`src/rtl/shift_pkg.sv`:
```
// Shared definitions for the serial link: FSM state encoding and counter width helper.
package shift_pkg;

    typedef enum logic [0:0] {
        IDLE  = 1'b0,
        SHIFT = 1'b1
    } shift_state_t;

    function automatic int clog2_min1(input int value);
        return ($clog2(value) < 1) ? 1 : $clog2(value);
    endfunction

endpackage

```
`src/rtl/bit_tick_gen.sv`:
```
// Bit-period timer: flags the first and last clock cycle of every serial bit period.
module bit_tick_gen
    import shift_pkg::*;
#(
    parameter int CLKS_PER_BIT = 1
) (
    input  logic clk,
    input  logic i_reset_n,
    input  logic i_clear,
    output logic o_first,
    output logic o_last
);

    localparam int PCW = clog2_min1(CLKS_PER_BIT);
    localparam logic [PCW-1:0] LAST_CNT = PCW'(CLKS_PER_BIT - 1);

    logic [PCW-1:0] period_cnt_r;

    assign o_first = (period_cnt_r == {PCW{1'b0}});
    assign o_last  = (period_cnt_r == LAST_CNT);

    // Period counter: restarts on clear, wraps after the last cycle of a period.
    always_ff @(posedge clk or negedge i_reset_n) begin
        if (!i_reset_n) begin
            period_cnt_r <= {PCW{1'b0}};
        end else if (i_clear || o_last) begin
            period_cnt_r <= {PCW{1'b0}};
        end else begin
            period_cnt_r <= period_cnt_r + PCW'(1);
        end
    end

endmodule

```
`src/rtl/shift_serializer.sv`:
```
// Parallel-in, serial-out transmitter with valid/ready intake and back-to-back word support.
module shift_serializer
    import shift_pkg::*;
#(
    parameter int WIDTH           = 8,
    parameter bit FILL_MSB_TO_LSB = 1'b1,
    parameter int CLKS_PER_BIT    = 1
) (
    input  logic             clk,
    input  logic             i_reset_n,
    input  logic [WIDTH-1:0] i_data,
    input  logic             i_valid,
    output logic             o_ready,
    output logic             o_out,
    output logic             o_out_valid,
    output logic             o_busy,
    output logic             o_done
);

    localparam int BCW = clog2_min1(WIDTH);
    localparam logic [BCW-1:0] LAST_BIT   = BCW'(WIDTH - 1);
    localparam logic [BCW-1:0] PENULT_BIT = BCW'(WIDTH - 2);

    shift_state_t     state_r;
    shift_state_t     state_next_s;
    logic [WIDTH-1:0] shift_r;
    logic [WIDTH-1:0] shift_next_s;
    logic [WIDTH-1:0] shifted_s;
    logic [BCW-1:0]   bit_cnt_r;
    logic [BCW-1:0]   bit_cnt_next_s;
    logic             out_valid_r;
    logic             busy_r;
    logic             done_r;
    logic             ready_s;
    logic             accept_s;
    logic             word_end_s;
    logic             period_end_s;
    logic             tick_clear_s;
    logic             first_s;
    logic             last_s;
    logic             unused_first_s;

    // Period timer is held at zero while idle and restarted by every accepted word.
    assign tick_clear_s = accept_s || (state_r == IDLE);

    bit_tick_gen #(
        .CLKS_PER_BIT(CLKS_PER_BIT)
    ) u_tick (
        .clk      (clk),
        .i_reset_n(i_reset_n),
        .i_clear  (tick_clear_s),
        .o_first  (first_s),
        .o_last   (last_s)
    );

    // Period start is reserved for receiver-side enable logic; the transmitter keys off period end.
    assign unused_first_s = first_s;

    assign period_end_s = (state_r == SHIFT) && last_s;
    assign word_end_s   = period_end_s && (bit_cnt_r == LAST_BIT);
    assign accept_s     = i_valid && ready_s;
    assign shifted_s    = FILL_MSB_TO_LSB ? {1'b0, shift_r[WIDTH-1:1]}
                                          : {shift_r[WIDTH-2:0], 1'b0};

    // Next-state and ready decode; ready opens only in the final cycle of the final bit.
    always_comb begin
        state_next_s = state_r;
        ready_s      = 1'b0;
        case (state_r)
            IDLE: begin
                ready_s = 1'b1;
                if (i_valid) begin
                    state_next_s = SHIFT;
                end else begin
                    state_next_s = IDLE;
                end
            end
            SHIFT: begin
                ready_s = word_end_s;
                if (word_end_s && !i_valid) begin
                    state_next_s = IDLE;
                end else begin
                    state_next_s = SHIFT;
                end
            end
            default: begin
                ready_s      = 1'b0;
                state_next_s = IDLE;
            end
        endcase
    end

    // Datapath next values: load on accept, otherwise shift and count at each period end.
    always_comb begin
        shift_next_s   = shift_r;
        bit_cnt_next_s = bit_cnt_r;
        if (accept_s) begin
            shift_next_s   = i_data;
            bit_cnt_next_s = {BCW{1'b0}};
        end else if (period_end_s) begin
            shift_next_s = shifted_s;
            if (bit_cnt_r == LAST_BIT) begin
                bit_cnt_next_s = {BCW{1'b0}};
            end else begin
                bit_cnt_next_s = bit_cnt_r + BCW'(1);
            end
        end else begin
            shift_next_s   = shift_r;
            bit_cnt_next_s = bit_cnt_r;
        end
    end

    // State, datapath and output strobes; strobes are computed one cycle ahead of the bit they mark.
    always_ff @(posedge clk or negedge i_reset_n) begin
        if (!i_reset_n) begin
            state_r     <= IDLE;
            shift_r     <= {WIDTH{1'b0}};
            bit_cnt_r   <= {BCW{1'b0}};
            out_valid_r <= 1'b0;
            busy_r      <= 1'b0;
            done_r      <= 1'b0;
        end else begin
            state_r     <= state_next_s;
            shift_r     <= shift_next_s;
            bit_cnt_r   <= bit_cnt_next_s;
            out_valid_r <= accept_s || (period_end_s && (bit_cnt_r != LAST_BIT));
            busy_r      <= (state_next_s == SHIFT);
            done_r      <= period_end_s && (bit_cnt_r == PENULT_BIT);
        end
    end

    // The register is all zeros once a word has fully shifted out, so the idle line stays low.
    assign o_out       = FILL_MSB_TO_LSB ? shift_r[0] : shift_r[WIDTH-1];
    assign o_out_valid = out_valid_r;
    assign o_busy      = busy_r;
    assign o_done      = done_r;
    assign o_ready     = ready_s;

endmodule

```
`config.mk`:
```
export PLATFORM = ihp-sg13g2
export DESIGN_NAME = shift_serializer
export DESIGN_NICKNAME = d
export VERILOG_FILES = /design/src/rtl/shift_pkg.sv /design/src/rtl/bit_tick_gen.sv /design/src/rtl/shift_serializer.sv
export SDC_FILE = /design/constraint.sdc
export NUM_CORES = 1
export LEC_CHECK = 0
export BUFFER_PORTS_ARGS = -buffer_cell sg13g2_buf_2
export CAP_MARGIN = 20
export CORE_AREA = 18 18 81 84
export DETAILED_ROUTE_END_ITERATION = 10
export DIE_AREA = 0 0 99 102
export REMOVE_ABC_BUFFERS = 1
export SYNTH_ARGS = -nofsm -noshare
export SYNTH_HDL_FRONTEND = slang
export SYNTH_SLANG_ARGS = --single-unit
```
`constraint.sdc`:
```
create_clock -name clk -period 1 [get_ports clk]
set_input_delay 0.05 -clock clk [delete_from_list [all_inputs] [get_ports clk]]
set_output_delay 0.05 -clock clk [all_outputs]
set_load 0.01 [all_outputs]
```
==> results of run 1 <==
[layout by cell type, fill, tap and decap left out]
master and count:
nor2b_1 1, a21oi_1 2, nand2_1 6, and3_1 1
mux2_1 14, nand4_1 1, buf_4 1, buf_1 2
nand3_1 1, inv_1 2, o21ai_1 3, nor2_1 1
a21oi_2 1, dfrbpq_1 14, buf_2 19, a21o_1 2
[how the worst max path moves through the flow]
stage,to,slack [ns],depth (start not counted)
global route,shift_r[1],0.02,3
finish,shift_r[1],0.07,3
detailed placement,shift_r[1],0.08,3
CTS,shift_r[4],0.06,3
global placement,shift_r[1],0.11,3
floorplan,shift_r[0],0.15,3
[area by class of cell]
class	count	area [sq um]
Fill cell	263	2680
Sequential cell	14	686
Multi-Input combinational cell	33	432
Timing Repair Buffer	19	174
Clock buffer	3	27.2
Inverter	2	10.9
[through the flow]
step / power, mW / cells / hold WS [ns] / util, %
2_1_floorplan: 1.40 / 49 / 0.147 / -
5_1_grt: 1.80 / 71 / 0.0359 / 33.2
6_report: 1.70 / 71 / 0.0617 / 33.2
3_3_place_gp: 1.54 / 68 / 0.240 / 32.5
3_5_place_dp: 1.56 / 68 / 0.243 / 32.5
4_1_cts: 1.72 / 71 / 0.0559 / 33.2
[power groups by stage]
| stage | clock (mW) | combinational, mW | sequential (mW) |
|---|---|---|---|
| detailed placement | 0 | 0.437 | 1.12 |
| finish | 0.164 | 0.430 | 1.10 |
| CTS | 0.173 | 0.440 | 1.10 |
| floorplan | 0 | 0.281 | 1.12 |
| global placement | 0 | 0.422 | 1.11 |
| global route | 0.198 | 0.480 | 1.12 |
[critical path, delay by kind of cell (launching register included)]
family | cells | cell delay, ns
flops | 1 | 0.25
mux | 1 | 0.21
compound gates | 1 | 0.23
simple gates | 1 | 0.13
[cells by family (layout without fill, tap and decap cells)]
logic type      Yosys count  count (layout)
compound gates            8               8
flops                    14              14
buf+inv                   4              24
mux                      14              14
simple gates             11              11
[flip-flops by register name, summed over array words and instances, names as in the netlist]
name	count
bit_cnt_r	3
o_busy	1
o_done	1
o_out_valid	1
shift_r	8
[per-layer routing]
metal / track usage (%) / up-vias / share of wire [%]
Metal5: 0 / - / 0
Metal4: 0 / 0 / 0.11
Metal3: 4.38 / 2 / 49
Metal2: 6.44 / 183 / 51
Metal1: - / 231 / -
==> results.py, run 1 <==
metrics = {
    "routing": {
        "vias": 416,
        "via_per_inst": 5.86,
        "drtIter0Drc": 16,
        "drc": 0,
        "wl_metal4_microns": 2,
        "metal3WireLength_microns": 858,
        "drt-total-wl_microns": 1770,
        "wl_per_cell_microns": 24.9,
        "metal2_length_microns": 906,
        "drtPass1Iterations": 4,
        "antenna_left": 0,
    },
    "die": {
        "boundaryPins": 16,
        "start_util_pct": 29.0,
        "die_h_microns": 102,
        "core-area_sq_mm": 0.00401,
        "placement_rows": 17,
        "nWellTaps": 0,
        "die_x_microns": 99,
        "die_area_sq_mm": 0.0101,
    },
    "global_route": {
        "track_usage_pct": 2.66,
        "grt_pass1_vias": 468,
        "grt-ovfl-total": 0,
        "antenna_found_initial": 0,
        "grt_max_degree": 9,
        "grt_pass1_wl_microns": 2840,
    },
    "synth": {
        "synth_seq_area_share_pct": 59.1,
        "synthMuxAreaShare_pct": 21.9,
        "avgSynthCellArea_sq_um": 22.8,
        "ys_top_cells_by_area": "dfrbpq_1 59%, mux2_1 22%, nand2_1 3.8%",
        "yosys.area_share.simple_pct": 7.97,
        "yosysTopAreaCell": "dfrbpq_1",
        "synth_compound_area_share_pct": 7.34,
        "synthXorXnorAreaFrac_pct": 0,
        "syn_area_sq_mm": 0.00116,
        "netlist.area_leader.share_pct": 59.1,
        "synth_common_cells": "14 x dfrbpq_1, 14 x mux2_1, 6 x nand2_1",
        "netlist_instances": 51,
        "ys_warn_count": 1,
        "dominantRegCellSynth": "dfrbpq_1",
        "synth_comb_area_leader": "multiplexers",
        "ys_ff_latch": 14,
        "synth.distinct_cells": 15,
    },
    "hold_path": {
        "worstHoldPathType": "input port to register",
        "hold_start": "i_data[6]",
        "hold_end": "shift_r[6]",
        "timing.hold.worst_path_depth": 2,
    },
    "setup_path": {
        "cp.required_ns": 1.07,
        "cpPeakStageDelay_ns": 0.25,
        "r2r_slack_ns": 0.07,
        "r2r_cells": 3,
        "cpMaxStageDelayCell": "dfrbpq_1",
        "r2r-end": "shift_r[1]",
        "crit_path_end_kind": "register",
        "crit_start": "bit_cnt_r[0]",
        "crit_path_cell_trace": "nand3_1, a21oi_2, mux2_1",
        "r2r_start": "bit_cnt_r[0]",
        "path_max_fanout": 7,
        "startpoint_type": "register",
        "critical_path_class": "register to register",
        "worstPathArrival_ns": 1.00,
    },
    "cells_and_area": {
        "area_growth_pct": 14.5,
        "drive_gt1_share_pct": 29.6,
        "fin_area_sq_mm": 0.00133,
        "num-nets-final": 84,
        "n_antenna_cell": 0,
    },
    "timing": {
        "setup_viol": 0,
        "period_needed_ns": 0.930,
        "setup_ws_ns": 0.0695,
        "rsz0062_at_grt": "no",
        "finClkSkew_ns": 0.000680,
        "fin_crit_sh_pct": 93.0,
        "max_freq_ghz": 1.07,
        "drv_slew": 0,
        "fin_tns_setup_ns": 0,
        "max_slew_margin_pct": 91.0,
        "worst_slew_pin_slew_ns": 0.226,
        "drv_fanout": 0,
        "hold_viol": 0,
    },
    "job": {
        "cap_violations": 0,
    },
    "clock_network": {
        "clk_pin_slew_ns": 0.07,
        "cts.sinks": 14,
        "cts_inserted_buffers": 3,
        "cts-root-buf": "buf_2",
        "clkLatencyLatePin_ns": 0.17,
        "cts_setup_buffers": 0,
        "cts_hold_buffers": 0,
        "ctsResizeCount": 0,
        "h-tree-depth": 1,
        "clk_path_buf_depth": 2,
        "cts_tree": "built",
    },
    "power": {
        "p_sw_share_pct": 21.3,
        "leakage_nw": 174,
        "comb_power_share_pct": 25.3,
        "clockPowerShare_pct": 9.7,
        "power.density_mw_per_mm2": 1280,
        "vdd_drop_max_mv": 2.16,
        "internal_power_mw": 1.34,
        "p_switching_uw": 361,
        "seqPwrFrac_pct": 65.0,
    },
    "place": {
        "port_buffers": 15,
        "place_hpwl_microns": 1420,
        "place_congestion": 0.470,
        "place_area_sq_mm": 0.00130,
        "post-place-ws_ns": 0.0786,
    },
    "outcome": {
        "status": "finished, final reports clean",
    },
}
(Power assumes the default switching activity.)
==> run 2: changes to the inputs <==
--- a/config.mk
+++ b/config.mk
@@ -13,4 +13,5 @@
 export REMOVE_ABC_BUFFERS = 1
 export SYNTH_ARGS = -nofsm -noshare
 export SYNTH_HDL_FRONTEND = slang
+export SYNTH_HIERARCHICAL = 1
 export SYNTH_SLANG_ARGS = --single-unit
==> results.py, run 2 <==
metrics = {
    "outcome": {
        "status": "finished, final reports clean",
    },
    "routing": {
        "antenna_left": 0,
        "drc": 0,
        "metal3WireLength_microns": 1100,
        "vias": 649,
        "metal2_length_microns": 1370,
        "via_per_inst": 6.01,
        "drt-total-wl_microns": 2510,
        "wl_metal4_microns": 44,
        "wl_per_cell_microns": 23.2,
        "drtPass1Iterations": 4,
        "drtIter0Drc": 68,
    },
    "timing": {
        "max_slew_margin_pct": 93.5,
        "fin_crit_sh_pct": 91.8,
        "max_freq_ghz": 1.09,
        "worst_slew_pin_slew_ns": 0.162,
        "drv_slew": 0,
        "period_needed_ns": 0.918,
        "fin_tns_setup_ns": 0,
        "drv_fanout": 0,
        "setup_viol": 0,
        "finClkSkew_ns": 0.00429,
        "hold_viol": 0,
        "rsz0062_at_grt": "no",
    },
    "place": {
        "place_area_sq_mm": 0.00150,
        "place_congestion": 0.499,
        "port_buffers": 15,
        "place_hpwl_microns": 1880,
    },
    "power": {
        "leakage_nw": 159,
        "clockPowerShare_pct": 9.8,
        "p_switching_uw": 410,
        "vdd_drop_max_mv": 6.45,
        "seqPwrFrac_pct": 65.7,
        "internal_power_mw": 1.31,
        "power.density_mw_per_mm2": 1110,
        "p_sw_share_pct": 23.8,
        "comb_power_share_pct": 24.6,
    },
    "setup_path": {
        "critical_path_class": "register to output port",
        "cp.required_ns": 0.95,
        "startpoint_type": "register",
        "crit_path_end_kind": "output port",
        "path_max_fanout": 7,
        "worstPathArrival_ns": 0.87,
        "r2r_slack_ns": 0.16,
    },
    "hold_path": {
        "worstHoldPathType": "input port to register",
    },
    "synth": {
        "avgSynthCellArea_sq_um": 16.0,
        "ys_warn_count": 4,
        "syn_area_sq_mm": 0.00134,
        "netlist_instances": 84,
    },
    "clock_network": {
        "cts_hold_buffers": 0,
        "h-tree-depth": 1,
        "clkLatencyLatePin_ns": 0.17,
        "clk_pin_slew_ns": 0.07,
        "cts_inserted_buffers": 3,
        "cts.sinks": 14,
        "cts_tree": "built",
        "cts-root-buf": "buf_2",
        "clk_path_buf_depth": 2,
    },
    "die": {
        "die_x_microns": 99,
        "nWellTaps": 0,
        "die_h_microns": 102,
        "placement_rows": 17,
        "core-area_sq_mm": 0.00401,
        "boundaryPins": 16,
        "start_util_pct": 33.5,
        "die_area_sq_mm": 0.0101,
    },
    "job": {
        "cap_violations": 0,
    },
    "cells_and_area": {
        "n_antenna_cell": 0,
        "drive_gt1_share_pct": 23.1,
        "fin_area_sq_mm": 0.00155,
        "area_growth_pct": 15.7,
        "multiInputGateArea_sq_um": 579,
        "top_regs": "shift_r x8, bit_cnt_r x3",
        "largest_register": "shift_r",
        "num-nets-final": 121,
        "fill_cells": 263,
        "largest_reg_flops": 8,
        "final_cell_mix": "22 x buf_2, 12 x dfrbpq_1, 10 x nand2b_1, 10 x nand3_1, 10 x o21ai_1",
        "mostFrequentLayoutCell": "buf_2",
        "area.sequential_sq_um": 689,
    },
    "global_route": {
        "grt-ovfl-total": 0,
        "grt_pass1_vias": 682,
        "grt_pass1_wl_microns": 4230,
        "track_usage_pct": 3.84,
        "grt_max_degree": 15,
        "antenna_found_initial": 0,
    },
}
[run 2: what timing repair did]
action                     CTS  global route
pin swaps                    0             1
setup buffers                0             3
resized for setup            2             3
setup endpoints to repair    1             1
[run 2: metrics by stage]
stage / hold slack, ns / util [%] / worst slack [ns] / total power [mW] / instances
after floorplan: 0.144 / - / 0.133 / 1.38 / 78
after global placement: 0.226 / 37.3 / 0.123 / 1.53 / 102
after detailed placement: 0.237 / 37.3 / 0.109 / 1.55 / 102
after CTS: 0.0465 / 38.1 / 0.0271 / 1.71 / 105
after global routing: 0.0423 / 38.8 / 0.00272 / 1.82 / 108
final: 0.0499 / 38.8 / 0.0815 / 1.72 / 108
[run 2: metal layers]
metal / track usage (%) / vias to the layer above / part of all wire (%)
Metal1: - / 351 / -
Metal2: 10.1 / 290 / 54
Metal3: 5.72 / 8 / 44
Metal4: 0 / 0 / 1.8
Metal5: 0 / - / 0
[run 2: worst paths after layout]
kind,startpoint,end,depth (start not counted)
min in group asynchronous,i_reset_n,shift_r[5],1
max,bit_cnt_r[2],o_ready,3
max in group asynchronous,i_reset_n,o_out_valid,2
max reg2reg,bit_cnt_r[2],shift_r[3],4
min reg2reg,shift_r[7],shift_r[7],2
min,i_data[7],shift_r[7],3
[run 2: power groups by stage]
stage / Sequential (mW) / Combinational (mW) / Clock (mW)
5_1_grt: 1.15 / 0.481 / 0.189
4_1_cts: 1.12 / 0.412 / 0.173
6_report: 1.13 / 0.423 / 0.168
3_5_place_dp: 1.14 / 0.408 / 0
2_1_floorplan: 1.15 / 0.233 / 0
3_3_place_gp: 1.14 / 0.398 / 0
[run 2: cell type report]
class | instances | area share, %
clock buffers | 3 | 1.75
flip-flops and latches | 14 | 44.3
inverters | 4 | 1.40
repair buffers | 27 | 14.8
tie cells | 1 | 0.467
multi-input cells | 59 | 37.2
[run 2: critical path: stages, from the launching register on]
cell	delay [ns]
dfrbpq_2	0.23
and4_2	0.26
nand2b_1	0.11
buf_2	0.09
==> run 3: changes to the inputs <==
--- a/config.mk
+++ b/config.mk
@@ -7,10 +7,14 @@
 export LEC_CHECK = 0
 export BUFFER_PORTS_ARGS = -buffer_cell sg13g2_buf_2
 export CAP_MARGIN = 20
+export CELL_PAD_IN_SITES_DETAIL_PLACEMENT = 0
+export CELL_PAD_IN_SITES_GLOBAL_PLACEMENT = 1
 export CORE_AREA = 18 18 81 84
 export DETAILED_ROUTE_END_ITERATION = 10
 export DIE_AREA = 0 0 99 102
+export PLACE_DENSITY_LB_ADDON = 0.1
 export REMOVE_ABC_BUFFERS = 1
+export SLEW_MARGIN = 15
 export SYNTH_ARGS = -nofsm -noshare
 export SYNTH_HDL_FRONTEND = slang
 export SYNTH_HIERARCHICAL = 1
==> results.py, run 3 (synthesized netlist as in run 2, its figures left out) <==
metrics = {
    "outcome": {
        "status": "finished, final reports clean",
    },
    "cells_and_area": {
        "num-nets-final": 120,
        "largest_register": "shift_r",
        "top_regs": "shift_r x8, bit_cnt_r x3",
        "largest_reg_flops": 8,
        "n_antenna_cell": 0,
        "fill_cells": 266,
        "mostFrequentLayoutCell": "buf_2",
        "final_cell_mix": "21 x buf_2, 12 x dfrbpq_1, 10 x nand2b_1, 10 x nand3_1, 10 x o21ai_1",
        "drive_gt1_share_pct": 23.4,
        "area_growth_pct": 15.5,
    },
    "power": {
        "vdd_drop_max_mv": 5.98,
        "seqPwrFrac_pct": 65.7,
        "clockPowerShare_pct": 9.8,
        "p_switching_uw": 411,
        "comb_power_share_pct": 24.5,
        "internal_power_mw": 1.31,
        "p_sw_share_pct": 23.8,
        "leakage_nw": 158,
        "power.density_mw_per_mm2": 1110,
    },
    "clock_network": {
        "ctsResizeCount": 0,
        "cts.sinks": 14,
        "h-tree-depth": 1,
        "clk_pin_slew_ns": 0.08,
        "cts_hold_buffers": 0,
        "clkLatencyLatePin_ns": 0.17,
        "cts_tree": "built",
        "cts-root-buf": "buf_2",
        "cts_inserted_buffers": 3,
        "cts_setup_buffers": 0,
        "clk_path_buf_depth": 2,
    },
    "hold_path": {
        "hold_end": "shift_r[7]",
        "timing.hold.worst_path_depth": 3,
        "worstHoldPathType": "input port to register",
        "hold_start": "i_data[7]",
    },
    "timing": {
        "max_freq_ghz": 1.13,
        "rsz0062_at_grt": "no",
        "drv_slew": 0,
        "fin_crit_sh_pct": 88.4,
        "worst_slew_pin_slew_ns": 0.150,
        "drv_fanout": 0,
        "fin_tns_setup_ns": 0,
        "hold_viol": 0,
        "setup_viol": 0,
        "finClkSkew_ns": 0.00104,
        "max_slew_margin_pct": 94.0,
        "setup_ws_ns": 0.116,
        "period_needed_ns": 0.884,
    },
    "routing": {
        "drc": 0,
        "wl_per_cell_microns": 24.3,
        "drtIter0Drc": 42,
        "antenna_left": 0,
        "metal2_length_microns": 1360,
        "via_per_inst": 6.17,
        "vias": 660,
        "drtPass1Iterations": 4,
        "metal3WireLength_microns": 1170,
        "wl_metal4_microns": 74,
        "drt-total-wl_microns": 2600,
    },
    "global_route": {
        "grt_max_degree": 15,
        "track_usage_pct": 4.01,
        "grt_pass1_vias": 733,
        "antenna_found_initial": 0,
        "grt-ovfl-total": 0,
        "grt_pass1_wl_microns": 4490,
    },
    "setup_path": {
        "startpoint_type": "register",
        "critical_path_class": "register to output port",
        "r2r_start": "bit_cnt_r[2]",
        "r2r-end": "shift_r[3]",
        "r2r_slack_ns": 0.15,
        "crit_path_end_kind": "output port",
        "path_max_fanout": 6,
        "r2r_cells": 4,
        "cp.required_ns": 0.95,
        "worstPathArrival_ns": 0.83,
    },
    "place": {
        "port_buffers": 15,
        "post-place-ws_ns": 0.120,
        "place_hpwl_microns": 2030,
        "place_congestion": 0.475,
    },
    "job": {
        "cap_violations": 0,
    },
    "die": {
        "start_util_pct": 33.5,
        "die_x_microns": 99,
        "core-area_sq_mm": 0.00401,
        "placement_rows": 17,
        "nWellTaps": 0,
        "die_h_microns": 102,
        "boundaryPins": 16,
        "die_area_sq_mm": 0.0101,
    },
}
==> run 3: final cells by class <==
class	count	area [sq um]	share of cell area [%]
repair buffers	26	229	14.7
clock buffers	3	27.2	1.75
tie cells	1	7.26	0.467
flip-flops and latches	14	689	44.4
multi-input cells	59	579	37.3
inverters	4	21.8	1.40
==> run 3: stage by stage <==
stage / area (sq um) / util (%) / power, mW / hold slack (ns) / cells
after global placement: 1520 / 37.9 / 1.57 / 0.247 / 104
after CTS: 1550 / 38.6 / 1.73 / 0.0622 / 107
final: 1550 / 38.7 / 1.72 / 0.0654 / 107
after floorplan: 1290 / - / 1.38 / 0.144 / 78
after global routing: 1550 / 38.7 / 1.84 / 0.0551 / 107
after detailed placement: 1520 / 37.9 / 1.56 / 0.256 / 104
==> run 3: per-layer routing <==
layer	share of wire (%)	up-vias	GRT usage [%]
Metal3	45	17	6.28
Metal1	-	350	-
Metal2	52	293	10.1
Metal5	0	-	0
Metal4	2.8	0	0
==> run 3: worst max-delay path, stage by stage (launching register included) <==
cell      delay (ns)
dfrbpq_2        0.24
and4_2          0.23
nand2b_1        0.10
buf_2           0.09
==> run 3: how the worst max path moves through the flow <==
| stage | from | to | slack [ns] |
|---|---|---|---|
| 2_1_floorplan | o_busy | shift_r[0] | 0.13 |
| 3_3_place_gp | bit_cnt_r[0] | shift_r[4] | 0.15 |
| 3_5_place_dp | bit_cnt_r[2] | shift_r[4] | 0.12 |
| 4_1_cts | bit_cnt_r[2] | o_ready | 0.04 |
| 5_1_grt | bit_cnt_r[2] | o_ready | 0.03 |
| 6_report | bit_cnt_r[2] | o_ready | 0.12 |
==> run 3: power groups by stage <==
stage	Clock, mW	Sequential [mW]	Combinational, mW
2_1_floorplan	0	1.15	0.233
3_3_place_gp	0	1.14	0.423
3_5_place_dp	0	1.14	0.419
4_1_cts	0.180	1.12	0.423
5_1_grt	0.206	1.15	0.483
6_report	0.170	1.13	0.422
